## src/rtl/vending_pkg.sv

```systemverilog
// Shared types and helpers for the multi-item vending machine.
// Holds the controller state encoding and the accepted coin denominations.
package vending_pkg;

  typedef enum logic [1:0] {
    ST_IDLE   = 2'd0,
    ST_CREDIT = 2'd1,
    ST_VEND   = 2'd2,
    ST_CHANGE = 2'd3
  } state_t;

  localparam int unsigned COIN_1   = 1;
  localparam int unsigned COIN_2   = 2;
  localparam int unsigned COIN_5   = 5;
  localparam int unsigned COIN_10  = 10;
  localparam int unsigned COIN_20  = 20;
  localparam int unsigned COIN_50  = 50;
  localparam int unsigned COIN_100 = 100;

  function automatic logic coin_is_valid(input int unsigned value);
    return (value == COIN_1)  || (value == COIN_2)  || (value == COIN_5)  ||
           (value == COIN_10) || (value == COIN_20) || (value == COIN_50) ||
           (value == COIN_100);
  endfunction

endpackage

```

## src/rtl/vm_stock_bank.sv

```systemverilog
// Per-item stock counters: restock, masked decrement, empty flags and a
// sold-out check of a selection mask.
module vm_stock_bank #(
  parameter int unsigned NUM_ITEMS  = 5,
  parameter int unsigned STOCK_W    = 4,
  parameter int unsigned INIT_STOCK = 3
) (
  input  logic                 clk,
  input  logic                 rst,
  input  logic                 restock_i,
  input  logic [NUM_ITEMS-1:0] dec_i,
  input  logic [NUM_ITEMS-1:0] check_i,
  output logic [NUM_ITEMS-1:0] empty_c,
  output logic                 sold_out_c
);

  logic [STOCK_W-1:0] r_stock [NUM_ITEMS];

  always_ff @(posedge clk or posedge rst) begin
    if (rst) begin
      for (int i = 0; i < int'(NUM_ITEMS); i++) r_stock[i] <= STOCK_W'(INIT_STOCK);
    end else begin
      for (int i = 0; i < int'(NUM_ITEMS); i++) begin
        if (restock_i)     r_stock[i] <= STOCK_W'(INIT_STOCK);
        else if (dec_i[i]) r_stock[i] <= r_stock[i] - STOCK_W'(1);
      end
    end
  end

  always_comb begin
    empty_c = '0;
    for (int i = 0; i < int'(NUM_ITEMS); i++) empty_c[i] = (r_stock[i] == '0);
  end

  assign sold_out_c = |(check_i & empty_c);

endmodule

```

## src/rtl/vending_machine_multi.sv

```systemverilog
// Multi-item vending controller: coin credit, all-or-nothing multi-item vend,
// per-item stock, cancel/timeout refund and a held change handshake.
module vending_machine_multi
  import vending_pkg::*;
#(
  parameter int unsigned NUM_ITEMS = 5,
  parameter int unsigned MONEY_W   = 9,
  parameter logic [NUM_ITEMS*MONEY_W-1:0] PRICES = {9'd30, 9'd100, 9'd10, 9'd40, 9'd20},
  parameter int unsigned MAX_CREDIT  = 500,
  parameter int unsigned STOCK_W     = 4,
  parameter int unsigned INIT_STOCK  = 3,
  parameter int unsigned TIMEOUT_CYC = 64
) (
  input  logic                 clk,
  input  logic                 rst,
  input  logic                 coin_valid_i,
  input  logic [MONEY_W-1:0]   coin_value_i,
  input  logic                 select_valid_i,
  input  logic [NUM_ITEMS-1:0] select_i,
  input  logic                 cancel_i,
  input  logic                 change_ack_i,
  input  logic                 restock_i,
  output logic                 vend_valid_o,
  output logic [NUM_ITEMS-1:0] vend_o,
  output logic                 change_valid_o,
  output logic [MONEY_W-1:0]   change_o,
  output logic [MONEY_W-1:0]   credit_o,
  output logic                 insufficient_money_o,
  output logic                 money_invalid_o,
  output logic                 sold_out_o,
  output logic [NUM_ITEMS-1:0] empty_o
);

  localparam int unsigned SUM_W = MONEY_W + $clog2(NUM_ITEMS);
  localparam int unsigned TMR_W = $clog2(TIMEOUT_CYC + 1);

  state_t               r_state;
  logic [MONEY_W-1:0]   r_credit;
  logic [NUM_ITEMS-1:0] r_mask;
  logic [SUM_W-1:0]     r_total;
  logic [TMR_W-1:0]     r_timer;

  logic [SUM_W-1:0]     w_total;
  logic [MONEY_W:0]     w_coin_sum;
  logic                 w_coin_ok;
  logic [MONEY_W-1:0]   w_vend_change;
  logic                 w_sold_out;
  logic [NUM_ITEMS-1:0] w_empty;
  logic [NUM_ITEMS-1:0] w_dec;
  logic                 w_restock;

  // Price of the requested basket, wide enough that no selection overflows.
  always_comb begin
    w_total = '0;
    for (int i = 0; i < int'(NUM_ITEMS); i++)
      if (select_i[i]) w_total = w_total + SUM_W'(PRICES[i*MONEY_W +: MONEY_W]);
  end

  assign w_coin_sum    = (MONEY_W+1)'(r_credit) + (MONEY_W+1)'(coin_value_i);
  assign w_coin_ok     = coin_is_valid(32'(coin_value_i)) &&
                         (w_coin_sum <= (MONEY_W+1)'(MAX_CREDIT));
  assign w_vend_change = r_credit - MONEY_W'(r_total);
  assign w_dec         = (r_state == ST_VEND) ? r_mask : '0;
  assign w_restock     = restock_i && (r_state == ST_IDLE);

  vm_stock_bank #(
    .NUM_ITEMS (NUM_ITEMS),
    .STOCK_W   (STOCK_W),
    .INIT_STOCK(INIT_STOCK)
  ) u_stock (
    .clk       (clk),
    .rst       (rst),
    .restock_i (w_restock),
    .dec_i     (w_dec),
    .check_i   (select_i),
    .empty_c   (w_empty),
    .sold_out_c(w_sold_out)
  );

  assign empty_o  = w_empty;
  assign credit_o = r_credit;

  always_ff @(posedge clk or posedge rst) begin
    if (rst) begin
      r_state              <= ST_IDLE;
      r_credit             <= '0;
      r_mask               <= '0;
      r_total              <= '0;
      r_timer              <= '0;
      vend_valid_o         <= 1'b0;
      vend_o               <= '0;
      change_valid_o       <= 1'b0;
      change_o             <= '0;
      insufficient_money_o <= 1'b0;
      money_invalid_o      <= 1'b0;
      sold_out_o           <= 1'b0;
    end else begin
      vend_valid_o         <= 1'b0;
      vend_o               <= '0;
      insufficient_money_o <= 1'b0;
      money_invalid_o      <= 1'b0;
      sold_out_o           <= 1'b0;
      case (r_state)
        ST_IDLE: begin
          r_timer <= '0;
          if (coin_valid_i) begin
            if (w_coin_ok) begin
              r_credit <= w_coin_sum[MONEY_W-1:0];
              r_state  <= ST_CREDIT;
            end else begin
              money_invalid_o <= 1'b1;
            end
          end
        end
        ST_CREDIT: begin
          // cancel beats select beats coin; a losing coin is bounced
          if (cancel_i) begin
            r_timer         <= '0;
            change_o        <= r_credit;
            change_valid_o  <= 1'b1;
            r_credit        <= '0;
            r_state         <= ST_CHANGE;
            money_invalid_o <= coin_valid_i;
          end else if (select_valid_i) begin
            r_timer         <= '0;
            money_invalid_o <= coin_valid_i;
            if (select_i != '0) begin
              if (w_sold_out) begin
                sold_out_o <= 1'b1;
              end else if (w_total > SUM_W'(r_credit)) begin
                insufficient_money_o <= 1'b1;
              end else begin
                r_mask  <= select_i;
                r_total <= w_total;
                r_state <= ST_VEND;
              end
            end
          end else if (coin_valid_i) begin
            r_timer <= '0;
            if (w_coin_ok) r_credit <= w_coin_sum[MONEY_W-1:0];
            else           money_invalid_o <= 1'b1;
          end else if (r_timer == TMR_W'(TIMEOUT_CYC - 1)) begin
            r_timer        <= '0;
            change_o       <= r_credit;
            change_valid_o <= 1'b1;
            r_credit       <= '0;
            r_state        <= ST_CHANGE;
          end else begin
            r_timer <= r_timer + TMR_W'(1);
          end
        end
        ST_VEND: begin
          money_invalid_o <= coin_valid_i;
          vend_valid_o    <= 1'b1;
          vend_o          <= r_mask;
          r_credit        <= '0;
          if (w_vend_change != '0) begin
            change_o       <= w_vend_change;
            change_valid_o <= 1'b1;
            r_state        <= ST_CHANGE;
          end else begin
            r_state <= ST_IDLE;
          end
        end
        ST_CHANGE: begin
          money_invalid_o <= coin_valid_i;
          if (change_ack_i) begin
            change_valid_o <= 1'b0;
            change_o       <= '0;
            r_state        <= ST_IDLE;
          end
        end
        default: r_state <= ST_IDLE;
      endcase
    end
  end

endmodule
```

## config.mk

```make
export PLATFORM = ihp-sg13g2
export DESIGN_NAME = vending_machine_multi
export DESIGN_NICKNAME = d
export VERILOG_FILES = /design/src/rtl/vending_pkg.sv /design/src/rtl/vm_stock_bank.sv /design/src/rtl/vending_machine_multi.sv
export SDC_FILE = /design/constraint.sdc
export NUM_CORES = 1
export LEC_CHECK = 0
export ABC_CLOCK_PERIOD_IN_PS = 2590
export BUFFER_PORTS_ARGS = -buffer_cell sg13g2_buf_4
export CORE_UTILIZATION = 35
export CTS_CLUSTER_DIAMETER = 100
export DETAILED_ROUTE_END_ITERATION = 8
export GPL_ROUTABILITY_DRIVEN = 0
export SLEW_MARGIN = 25
export SYNTH_ARGS = -nofsm -noshare
export SYNTH_HDL_FRONTEND = slang
export SYNTH_SLANG_ARGS = --single-unit
```

## constraint.sdc

```tcl
create_clock -name clk -period 2.59 [get_ports clk]
set_input_delay 0.518 -clock clk [delete_from_list [all_inputs] [get_ports clk]]
set_output_delay 0.518 -clock clk [all_outputs]
set_load 0.03 [all_outputs]
```

* Yosys cells after proc, flatten, opt, wreduce, memory -nomap -nowiden *
Cells that the tools add are included.

storage, ports and cells
  output and inout bits = 33
  bits of input ports = 21
  flip-flop bits (word level) = 71

operators by class
  mux-type cells = 71
  bitwise operators = 4
  eq/ne operators = 24
  add/subtract/negate cells = 12
  reductions and logical operators = 30
  order comparisons = 2

operator list
  kind                     number
  $mux W9                  12
  $pmux W9 S3              2
  $mux W12                 4
  $mux W4                  10
  $mux W7                  4
  $ne A4 B4 Y1 const B     6
  $mux W1                  22
  $mux W2                  11
  $logic_not A4 Y1         5
  $sub A4 B1 Y4 const B    5
  $pmux W7 S2              1
  $add A12 B4 Y12 const B  1
  $add A12 B5 Y12 const B  1
  $add A12 B6 Y12 const B  1
  $add A12 B7 Y12 const B  1
  $gt A12 B9 Y1            1
  $reduce_and A6 Y1        2
  $reduce_bool A2 Y1       6
  $add A9 B9 Y10           1
  $le A10 B9 Y1 const B    1
  $mux W5                  2
  $eq A9 B1 Y1 const B     1
  $eq A9 B2 Y1 const B     1
  $eq A9 B3 Y1 const B     1
  other kinds (26)         41

* Depth between registers and ports, before layout *
Gate-level depths: netlist of run 1.

  depth after elaboration = 16
  mapped depth = 13

* Modules after synthesis *
From an unflattened synthesis of run 1, not the netlist that was laid out.

second synthesis, totals
  cell total of the unflattened synthesis = 583
  area total of the unflattened synthesis = 8652.6 um2

modules (own cells, without submodules)
  module                 cells each  instances  area an instance (um2)  sequential area each (um2)
  vending_machine_multi  491         1          6936.3                  2400.5
  vm_stock_bank          92          1          1716.3                  979.8

* Worst setup path before layout of run 1 *
No wires, ideal clock.

  path type = input port to flip-flop
  start point = input port coin_value_i[2]
  end point = register r_credit[7], in the netlist credit_o[7]
  stages on the path = 12
  data arrival time = 2.007 ns
  path slack = 0.451 ns
  data required time = 2.458 ns
  cell sequence = buf_4 a22oi_1 o21ai_1 a21o_1 buf_4 a221oi_1 mux2_1 a221oi_1 a21o_1 buf_2 nand3_1 o21ai_1

on the way
  longest elaborated chain between the ends = 13
  elaborated cells on any way between the ends = 22
  those cells by class = add/sub (1); order compare (1); eq/ne (7); mux (6); reduce/logical (7)

RTL lines
  element                                                                 line                                                        RTL
  start: declaration                                                      vending_machine_multi.sv:17                                 input logic [MONEY_W-1:0] coin_value_i,
  parallel branches: the longest is 8 deep, another holds $add A9 B9 Y10  --
  $mux W9 (*)                                                             vending_machine_multi.sv:107, vending_machine_multi.sv:140
  $mux W9                                                                 vending_machine_multi.sv:138                                end else if (coin_valid_i) begin
  $mux W9                                                                 vending_machine_multi.sv:124                                end else if (select_valid_i) begin
  $mux W9                                                                 vending_machine_multi.sv:117                                if (cancel_i) begin
  $pmux W9 S3 (*)                                                         vending_machine_multi.sv:103                                case (r_state)
  end signal: assignment                                                  vending_machine_multi.sv:108                                r_credit <= w_coin_sum[MONEY_W-1:0];
  end signal: assignment                                                  vending_machine_multi.sv:140                                if (w_coin_ok) r_credit <= w_coin_sum[MONEY_W-1:0];
  end: declaration                                                        vending_machine_multi.sv:38                                 logic [MONEY_W-1:0] r_credit;

Every way passes the cells marked *. The select of a mux whose other input is x is not followed.
A chain may end at the register's enable or synchronous reset.

* Worst setup path after layout of run 1 *
  start point = register r_credit[2], in the netlist credit_o[2]
  end point = register r_credit[7], in the netlist credit_o[7]

on the way
  longest elaborated chain between the ends = 8
  elaborated cells on any way between the ends = 9
  those cells by class = add/sub (1); order compare (1); mux (6); reduce/logical (1)

RTL lines
  element              line                                                        RTL
  $add A9 B9 Y10 (*)   vending_machine_multi.sv:59                                 assign w_coin_sum = (MONEY_W+1)'(r_credit) + (MONEY_W+1)'(coin_value_i);
  $le A10 B9 Y1        vending_machine_multi.sv:61                                 (w_coin_sum <= (MONEY_W+1)'(MAX_CREDIT));
  $logic_and A1 B1 Y1  vending_machine_multi.sv:60                                 assign w_coin_ok = coin_is_valid(32'(coin_value_i)) &&
  $mux W9 (*)          vending_machine_multi.sv:107, vending_machine_multi.sv:140
  $mux W9              vending_machine_multi.sv:138
  $mux W9              vending_machine_multi.sv:124
  $mux W9              vending_machine_multi.sv:117
  $pmux W9 S3 (*)      vending_machine_multi.sv:103

Every way passes the cells marked *; elsewhere a longest branch is shown, timed or not. The select of a mux whose other input is x is not followed.

==> results of run 1 <==
[per-stage QoR]
step	area [um^2]	power (mW)	hold WS (ns)	setup WS (ns)
after global placement	9210	3.10	0.263	0.240
final	10000	4.44	0.278	0.301
after CTS	10000	4.47	0.281	0.314
after global routing	10000	4.66	0.310	0.0442
after floorplan	8580	2.79	0.253	0.451
after detailed placement	9210	3.14	0.272	0.200
[cells by family after synthesis]
family                 after synthesis  synth area share, %
AO/OA/AOI/OAI                      143                 17.0
XOR/XNOR                            32                 5.41
buffers and inverters               88                 7.84
flip-flops                          69                 39.4
multiplexers                        26                 5.50
AND/OR/NAND/NOR                    247                 24.9
[synth_stat cells (7+ instances only)]
cell type,number
nand3_1,32
a21oi_1,41
dfrbpq_1,69
a221oi_1,15
nand4_1,14
nor3_1,11
or2_1,11
xnor2_1,23
inv_1,41
buf_1,28
nor2_1,60
nand2_1,56
buf_2,9
a21o_1,14
and2_1,17
o21ai_1,59
mux2_1,26
nand2b_1,12
a22oi_1,13
nor2b_1,10
xor2_1,9
nor4_1,7
[state kept, by name, summed over array words and instances, names as in the netlist]
name                  count
r_state                   2
vend_valid_o              1
insufficient_money_o      1
change_o                  9
sold_out_o                1
r_mask                    5
credit_o                  9
vend_o                    5
r_timer                   7
r_total                   7
change_valid_o            1
money_invalid_o           1
u_stock.r_stock          20
[critical path, stage by stage (launching register included)]
cell and delay (ns):
dfrbpq_1 0.22, buf_1 0.15, buf_1 0.16, a22oi_1 0.11, o21ai_1 0.11, a21o_1 0.20
a221oi_1 0.31, mux2_1 0.23, a221oi_1 0.25, a21o_1 0.27, nand3_1 0.12, o21ai_1 0.06
[area by class of cell]
type / instances / share of cell area, %
inverters: 42 / 2.30
clock buffers: 17 / 7.48
multi-input cells: 448 / 45.2
clock inverters: 11 / 0.598
repair buffers: 93 / 10.7
flip-flops and latches: 69 / 33.7
[power groups by stage]
stage | registers [mW] | logic [mW] | clock network (mW)
CTS | 1.89 | 1.24 | 1.34
detailed placement | 1.90 | 1.23 | 0
global route | 1.91 | 1.36 | 1.39
floorplan | 1.93 | 0.863 | 0
global placement | 1.90 | 1.20 | 0
finish | 1.89 | 1.23 | 1.32
[path summary, 6_finish.rpt]
| check | from | to | slack, ns |
|---|---|---|---|
| max | credit_o[2]$_DFFE_PP0P_ | credit_o[7]$_DFFE_PP0P_ | 0.30 |
| min | r_timer[6]$_DFFE_PP0P_ | r_timer[6]$_DFFE_PP0P_ | 0.28 |
| max reg2reg | credit_o[2]$_DFFE_PP0P_ | credit_o[7]$_DFFE_PP0P_ | 0.30 |
| min reg2reg | r_timer[6]$_DFFE_PP0P_ | r_timer[6]$_DFFE_PP0P_ | 0.28 |
| max in group asynchronous | rst | r_total[5]$_DFFE_PP0P_ | 1.48 |
| min in group asynchronous | rst | vend_valid_o$_DFF_PP0_ | 0.55 |
[per-layer routing]
| metal | vias up | global-route usage, % |
|---|---|---|
| Metal1 | 2277 | - |
| Metal2 | 1998 | 18.1 |
| Metal3 | 152 | 9.18 |
| Metal4 | 0 | 0.329 |
| Metal5 | - | 0 |
[placed cells by master (no fill, tap or decap), drive strengths merged, types with 6 or more instances in the layout]
master	netlist	final
buf	46	110
dfrbpq	69	69
nor2	61	61
o21ai	59	59
nand2	56	56
inv	42	53
a21oi	42	42
nand3	32	32
mux2	26	26
xnor2	23	23
and2	17	17
a221oi	15	15
a21o	14	14
nand4	14	14
a22oi	13	13
nand2b	12	12
nor3	11	11
or2	11	11
nor2b	11	11
xor2	9	9
nor4	7	7
and3	6	6
==> impl_metrics.yaml, run 1 <==
status:
  status: "complete, but fails checks"
  violations: "max-fanout violations"
power:
  p_leak_nw: 941
  ir_drop_mv: 9.22
  netSwitchingPower_mw: 1.20
  switching_share_pct: 26.9
  p_int_mw: 3.24
  comb_power_share_pct: 27.8
  seq_power_share_pct: 42.6
  clock_power_share_pct: 29.7
  power_density_nw_per_um2: 443
cells_and_area:
  nets: 692
  drive_above_1_share_pct: 11.5
  diodes: 0
  multi_input_area_um2: 4530
  syn_to_final_growth_pct: 16.7
  final_core_util_pct: 41.4
  register_area_um2: 3380
  fill_cells: 1516
  final_cell_count_no_fill: 680
worst_setup_path:
  r2r_cells: 11
  required_ns: 2.76
  path_class: "reg -> reg"
  crit_fanout: 8
  cp_data_arrival_time_ns: 2.46
  startpoint_type: "flop"
  endpoint_kind: "flop"
drt:
  final_antenna_net_count: 0
  vias: 4427
  wl_metal2_mm: 9.75
  dr.max_layer_used: "Metal4"
  drt_pass1_iterations: 5
  wl_per_cell_um: 26.2
  via_per_inst: 6.51
  routed_wl_mm: 17.8
  drc_errors: 0
  first_iter_violations: 264
  wl_metal3_mm: 7.12
  wl_metal4_um: 916
synth:
  ys.flop_type: "dfrbpq_1"
  ys_warn_count: 1
  syn_nets: 626
  yosysTopAreaCell: "dfrbpq_1"
  ys_top_cells_by_area: "dfrbpq_1 (39%), o21ai_1 (6.2%), mux2_1 (5.5%), nor2_1 (5.1%), nand2_1 (4.7%)"
  synth-seq-cells: 69
  netlist.area_leader.share_pct: 39.4
  syn_avg_cell_area_um2: 14.2
  yosysUniqueCellTypes: 33
  ys_seq_area_share_pct: 39.4
  synth_cells: 605
  syn_area_um2: 8580
flow_run:
  max_cap_viol_count: 0
placement:
  io_buffers: 53
  hpwl_mm: 14.2
  place_inst: 652
global_routing:
  grt_use_total_pct: 6.66
  grt_max_degree: 17
  first_global_vias: 4268
  grt_overflow_total: 0
  grt_pass1_wl_mm: 28.2
  antenna_found_initial: 0
floorplanning:
  io_pins: 54
  nWellTaps: 0
  die_h_um: 192
  initial_core_util_pct: 35.5
  dieArea_um2: 36700
  core_um2: 24200
  dieWidth_um: 192
  core.rowCount: 41
cts:
  cts_made_buffers: 17
  cts_buffer_depth: 2
  ctsHoldBuffers: 0
  clock-sinks: 69
  clkTransAtPathRegs_ns: 0.03
  tritoncts: "built"
  cts_root_buf: "buf_8"
  cts_max_level: 4
  cts_resized: 0
  clk_latency_ns: 0.30
  cts_setup_buffers: 0
timing:
  hold_violations: 0
  slew_headroom_pct: 85.3
  skew_ns: 0.0184
  rsz0062_at_grt: "no"
  period_share_pct: 88.4
  fmax_mhz: 437
  drv_fanout: 1
  fin_crit_ns: 2.29
  slew_violations: 0
  tightest_slew_ns: 0.369
  setup_viol: 0
  fin_setup_tns_ns: 0
worst_hold_path:
  hp-class: "reg -> reg"
  hold_depth: 2
Power figures use the tool's default switching activity.
==> inputs of run 2 (changes only) <==
--- a/config.mk
+++ b/config.mk
@@ -7,10 +7,11 @@
 export LEC_CHECK = 0
 export ABC_CLOCK_PERIOD_IN_PS = 2590
 export BUFFER_PORTS_ARGS = -buffer_cell sg13g2_buf_4
-export CORE_UTILIZATION = 35
+export CORE_UTILIZATION = 30
 export CTS_CLUSTER_DIAMETER = 100
 export DETAILED_ROUTE_END_ITERATION = 8
 export GPL_ROUTABILITY_DRIVEN = 0
+export PLACE_DENSITY_LB_ADDON = 0.2
 export SLEW_MARGIN = 25
 export SYNTH_ARGS = -nofsm -noshare
 export SYNTH_HDL_FRONTEND = slang
==> run 2 against run 1 <==
Global-route usage decreased by 0.61 points; first-iteration DRC count rose by 6.4%; critical path depth is 1 lower; non-clock buffer count is 5 higher; die area rose by 14%; clock power barely moved; fmax up 1.4%; clock skew down 0.010 ns; power up 0.19%; the run still ends with max-fanout violations unresolved.
==> impl_metrics.yaml, run 2 (synthesized netlist as in run 1, its figures left out) <==
status:
  status: "complete, but fails checks"
  violations: "max-fanout violations"
cts:
  cts_buffer_depth: 2
  cts_setup_buffers: 0
  cts_root_buf: "buf_8"
  clkTransAtPathRegs_ns: 0.03
  tritoncts: "built"
  cts_resized: 0
  cts_max_level: 4
  clock-sinks: 69
  clk_latency_ns: 0.30
  cts_made_buffers: 17
  ctsHoldBuffers: 0
floorplanning:
  dieWidth_um: 204
  initial_core_util_pct: 30.6
  die_h_um: 204
  nWellTaps: 0
  core_um2: 28000
  dieArea_um2: 41700
  core.rowCount: 44
  io_pins: 54
timing:
  drv_fanout: 1
  fin_crit_ns: 2.26
  rsz0062_at_grt: "no"
  tightest_slew_ns: 0.379
  fin_setup_tns_ns: 0
  slew_headroom_pct: 84.9
  skew_ns: 0.00845
  period_share_pct: 87.2
  hold_violations: 0
  slew_violations: 0
  setup_viol: 0
  worst_hold_slack_ns: 0.276
  setup_ws_ns: 0.332
  fmax_mhz: 443
drt:
  drc_errors: 0
  first_iter_violations: 281
  drt_pass1_iterations: 5
  final_antenna_net_count: 0
  wl_per_cell_um: 26.7
  routed_wl_mm: 18.3
  via_per_inst: 6.55
  vias: 4487
worst_setup_path:
  required_ns: 2.75
  cp-startpoint: "credit_o[1]$_DFFE_PP0P_"
  rr_startpoint: "credit_o[1]$_DFFE_PP0P_"
  r2r_slack_ns: 0.33
  reg2reg_to: "credit_o[7]$_DFFE_PP0P_"
  cp_slowest_cell: "a221oi_1"
  r2r_cells: 10
  crit_fanout: 8
  cp_data_arrival_time_ns: 2.42
  cpPeakStageDelay_ns: 0.29
  endpoint_kind: "flop"
  timing.critical_path.to: "credit_o[7]$_DFFE_PP0P_"
  worstPathCellList: "buf_1, nor2_2, o21ai_1, a21o_1, a221oi_1, mux2_1, a221oi_1, a21o_1, nand3_1, o21ai_1"
  startpoint_type: "flop"
  path_class: "reg -> reg"
cells_and_area:
  fill_cells: 1847
  drive_above_1_share_pct: 10.9
  final_cell_count_no_fill: 685
  diodes: 0
  final_area_um2: 10000
  syn_to_final_growth_pct: 17.1
  nets: 697
  final_common_cell: "dfrbpq_1"
  top_register: "u_stock.r_stock"
  final_cell_mix: "dfrbpq_1 (69), nor2_1 (60), o21ai_1 (59)"
  largest_reg_flops: 20
global_routing:
  grt_max_degree: 17
  grt_use_total_pct: 6.05
  grt_pass1_wl_mm: 29.1
  grt_overflow_total: 0
  antenna_found_initial: 0
  first_global_vias: 4427
placement:
  placedInstanceArea_um2: 9240
  hpwl_mm: 14.5
  preCtsSetupSlack_ns: 0.156
  io_buffers: 53
  place_inst: 657
power:
  p_leak_nw: 1170
  ir_drop_mv: 6.21
  power_density_nw_per_um2: 443
flow_run:
  max_cap_viol_count: 0
worst_hold_path:
  hp-class: "reg -> reg"
==> run 2: changes by cell type in the layout (fill, tap and decap cells not counted), sizes merged <==
cell  change
buf       +5
==> run 2: worst max-delay path, delay by kind of cell (launching register included) <==
family          cells  cell delay [ns]
flops               1             0.22
buf+inv             1             0.17
mux                 1             0.24
compound gates      6             1.25
simple gates        2             0.24
==> run 2: how the worst min path moves through the flow <==
stage / from / end / slack (ns) / depth (start not counted)
CTS: r_timer[6]$_DFFE_PP0P_ / r_timer[6]$_DFFE_PP0P_ / 0.28 / 2
global route: r_timer[6]$_DFFE_PP0P_ / r_timer[6]$_DFFE_PP0P_ / 0.29 / 2
global placement: r_timer[6]$_DFFE_PP0P_ / r_timer[6]$_DFFE_PP0P_ / 0.27 / 2
finish: r_timer[6]$_DFFE_PP0P_ / r_timer[6]$_DFFE_PP0P_ / 0.28 / 2
detailed placement: r_timer[6]$_DFFE_PP0P_ / r_timer[6]$_DFFE_PP0P_ / 0.27 / 2
floorplan: r_timer[6]$_DFFE_PP0P_ / r_timer[6]$_DFFE_PP0P_ / 0.25 / 2
==> run 2: report_power, final <==
part	internal (mW)	total (mW)	switching, mW
clock network	0.936	1.33	0.389
logic	0.541	1.24	0.698
registers	1.77	1.89	0.117
total	3.25	4.45	1.20
==> run 2: per-stage QoR <==
| step | power [mW] | utilization, % |
|---|---|---|
| 2_1_floorplan | 2.79 | - |
| 3_3_place_gp | 3.13 | 33.0 |
| 3_5_place_dp | 3.14 | 33.0 |
| 4_1_cts | 4.49 | 35.9 |
| 5_1_grt | 4.67 | 35.9 |
| 6_report | 4.45 | 35.9 |
==> run 2: cell type report <==
cell class / instances / area, um^2 / area share, %
multi-input cells: 448 / 4530 / 45.1
flip-flops and latches: 69 / 3380 / 33.6
repair buffers: 98 / 1100 / 10.9
clock buffers: 17 / 749 / 7.46
inverters: 42 / 230 / 2.29
clock inverters: 11 / 59.9 / 0.596
==> run 2: metal layers <==
layer | share of wire (%) | GRT usage [%] | routed length (um) | vias up
Metal5 | 0 | 0 | 0 | -
Metal1 | - | - | - | 2285
Metal2 | 55 | 15.6 | 10000 | 2100
Metal4 | 2.5 | 0.0961 | 449 | 0
Metal3 | 43 | 9.19 | 7860 | 102
==> inputs of run 3 (changes only) <==
--- a/config.mk
+++ b/config.mk
@@ -5,6 +5,7 @@
 export SDC_FILE = /design/constraint.sdc
 export NUM_CORES = 1
 export LEC_CHECK = 0
+export ABC_AREA = 1
 export ABC_CLOCK_PERIOD_IN_PS = 2590
 export BUFFER_PORTS_ARGS = -buffer_cell sg13g2_buf_4
 export CORE_UTILIZATION = 30
==> run 3 against run 2 <==
The flow still finishes with violations (max-fanout violations); clock skew down 0.0037 ns; core utilization up 0.32 points; flip-flop and latch count unchanged; final cell count down 3.9%; sequential power up 3%; synthesized cell count down 6.0%; critical path depth up 8; non-clock buffer count down 15; sequential share of layout area up 2.7 points; via count down 16%; largest cell class unchanged.
==> impl_metrics.yaml, run 3 <==
status:
  status: "complete, but fails checks"
  violations: "max-fanout violations"
cts:
  ctsHoldBuffers: 0
  cts_root_buf: "buf_8"
  cts_setup_buffers: 0
  clock-sinks: 69
  cts_made_buffers: 17
  clkTransAtPathRegs_ns: 0.03
  cts_resized: 0
  clk_latency_ns: 0.29
  cts_buffer_depth: 2
  tritoncts: "built"
  cts_max_level: 4
power:
  seq_power_share_pct: 42.9
  p_int_mw: 3.25
  netSwitchingPower_mw: 1.30
  p_leak_nw: 1070
  comb_power_share_pct: 28.1
  switching_share_pct: 28.6
  total_power_mw: 4.55
  clock_power_share_pct: 29.1
  ir_drop_mv: 7.71
  power_density_nw_per_um2: 490
global_routing:
  grt_overflow_total: 0
  grt_pass1_wl_mm: 24.2
  grt_use_total_pct: 5.41
  grt_max_degree: 17
  first_global_vias: 3887
  antenna_found_initial: 0
drt:
  routed_wl_mm: 15.1
  final_antenna_net_count: 0
  first_iter_violations: 135
  wl_per_cell_um: 22.9
  drt_pass1_iterations: 4
  drc_errors: 0
  vias: 3753
  via_per_inst: 5.70
timing:
  fmax_mhz: 522
  period_share_pct: 74.0
  slew_violations: 0
  fin_setup_tns_ns: 0
  rsz0062_at_grt: "no"
  drv_fanout: 1
  setup_viol: 0
  hold_violations: 0
  slew_headroom_pct: 85.2
  setup_ws_ns: 0.674
  fin_crit_ns: 1.92
  tightest_slew_ns: 0.370
  skew_ns: 0.00478
cells_and_area:
  register_area_um2: 3380
  syn_to_final_growth_pct: 17.6
  fill_cells: 1685
  largest_reg_flops: 20
  diodes: 0
  multi_input_area_um2: 3680
  final_cell_mix: "nand2_1 (103), inv_1 (77), dfrbpq_1 (69)"
  top_register: "u_stock.r_stock"
  final_cell_count_no_fill: 658
  final_common_cell: "nand2_1"
  nets: 670
  drive_above_1_share_pct: 18.2
worst_setup_path:
  cpLargestDelayFamily: "simple AND/OR/NAND/NOR gates"
  worstPathCellList: "buf_4, buf_1, xor2_1, nand2_1, nor2_1, o21ai_1, nor2_1, nor2_1, nand2_1, nand2_1, nand2_2, nand2_2, nand2_2, nand2_2, nand2b_2, nor2b_2, buf_1, mux2_1"
  cp_slowest_cell: "buf_1"
  path_class: "in -> reg"
  r2r_slack_ns: 0.69
  startpoint_type: "input port"
  cp.depth: 18
  crit_fanout: 8
  r2r_cells: 17
  required_ns: 2.76
  path_buf_inv: 3
  cpPeakStageDelay_ns: 0.19
  path_common_cell: "nand2_2"
  endpoint_kind: "flop"
  cp_data_arrival_time_ns: 2.09
synth:
  yosysUniqueCellTypes: 31
  syn_area_um2: 7900
  synth_comb_area_leader: "simple AND/OR/NAND/NOR gates"
  syn_nets: 590
  yosysMostFrequentCell: "nand2_1"
  synthMuxAreaShare_pct: 0.689
  ys_warn_count: 1
  ys_seq_area_share_pct: 42.8
  ys.flop_type: "dfrbpq_1"
  synth_common_cells: "nand2_1 (103), dfrbpq_1 (69), inv_1 (66)"
  yosysTopAreaCell: "dfrbpq_1"
  synth-seq-cells: 69
  synth_compound_area_share_pct: 12.1
  synth-xor-area-share_pct: 4.23
  synth_cells: 569
  synth_simple_gate_area_share_pct: 29.6
  ys_top_cells_by_area: "dfrbpq_1 (43%), nand2_1 (9.5%), o21ai_1 (5.2%), nor2_1 (4.9%), inv_1 (4.5%)"
  netlist.area_leader.share_pct: 42.8
  syn_avg_cell_area_um2: 13.9
floorplanning:
  die_h_um: 197
  core.rowCount: 42
  dieWidth_um: 197
  core_um2: 25700
  nWellTaps: 0
  initial_core_util_pct: 30.8
  dieArea_um2: 38900
  io_pins: 54
placement:
  place_inst: 630
  io_buffers: 53
  preCtsSetupSlack_ns: 0.351
  hpwl_mm: 12.1
worst_hold_path:
  hold_depth: 1
  hp-class: "reg -> reg"
flow_run:
  max_cap_viol_count: 0
run 3: changes by cell type in the layout (fill, tap and decap cells not counted), sizes merged, moves of 14 or more:
cell | before | now
a221oi | 15 | 0
buf | 115 | 100
inv | 53 | 85
mux2 | 26 | 3
nand2 | 56 | 130
o21ai | 59 | 45
run 3: worst paths after layout:
| path | startpoint | to |
|---|---|---|
| worst max-delay path | select_i[2] | r_total[4]$_DFFE_PP0P_ |
| worst min-delay path | r_timer[6]$_DFFE_PP0P_ | r_timer[6]$_DFFE_PP0P_ |
| worst max register to register | credit_o[1]$_DFFE_PP0P_ | credit_o[4]$_DFFE_PP0P_ |
| worst min register to register | r_timer[6]$_DFFE_PP0P_ | r_timer[6]$_DFFE_PP0P_ |
| max in group asynchronous | rst | change_o[8]$_DFFE_PP0P_ |
| min in group asynchronous | rst | vend_o[2]$_DFF_PP0_ |
run 3: layout make-up:
type | instances | area share, %
Timing Repair Buffer | 83 | 10.6
Clock inverter | 11 | 0.644
Inverter | 74 | 4.65
Clock buffer | 17 | 8.06
Sequential cell | 69 | 36.4
Multi-Input combinational cell | 404 | 39.6
run 3: routing by layer:
metal   track usage, %  wire length, um  vias to the layer above
Metal1               -                -                     2052
Metal4               0              114                        6
Metal2            12.8             8010                     1666
Metal3            9.19             6950                       29
Metal5               0               18                        -
run 3: power by group through the flow:
stage / Sequential [mW] / Clock (mW) / Combinational [mW]
after global routing: 1.98 / 1.39 / 1.43
after global placement: 1.97 / 0 / 1.28
after CTS: 1.96 / 1.35 / 1.29
after floorplan: 2.02 / 0 / 0.893
after detailed placement: 1.97 / 0 / 1.28
final: 1.95 / 1.32 / 1.28
run 3: stage by stage:
step	area (um^2)	util, %	hold WS (ns)
after floorplan	7900	-	0.258
after global placement	8480	33.0	0.270
after detailed placement	8480	33.0	0.268
after CTS	9290	36.2	0.277
after global routing	9290	36.2	0.306
final	9290	36.2	0.275
run 3: cell families after synthesis:
kind of cell	after synthesis
multiplexers	3
AND/OR/NAND/NOR	279
AO/OA/AOI/OAI	99
XOR/XNOR	23
flip-flops	69
buffers and inverters	96
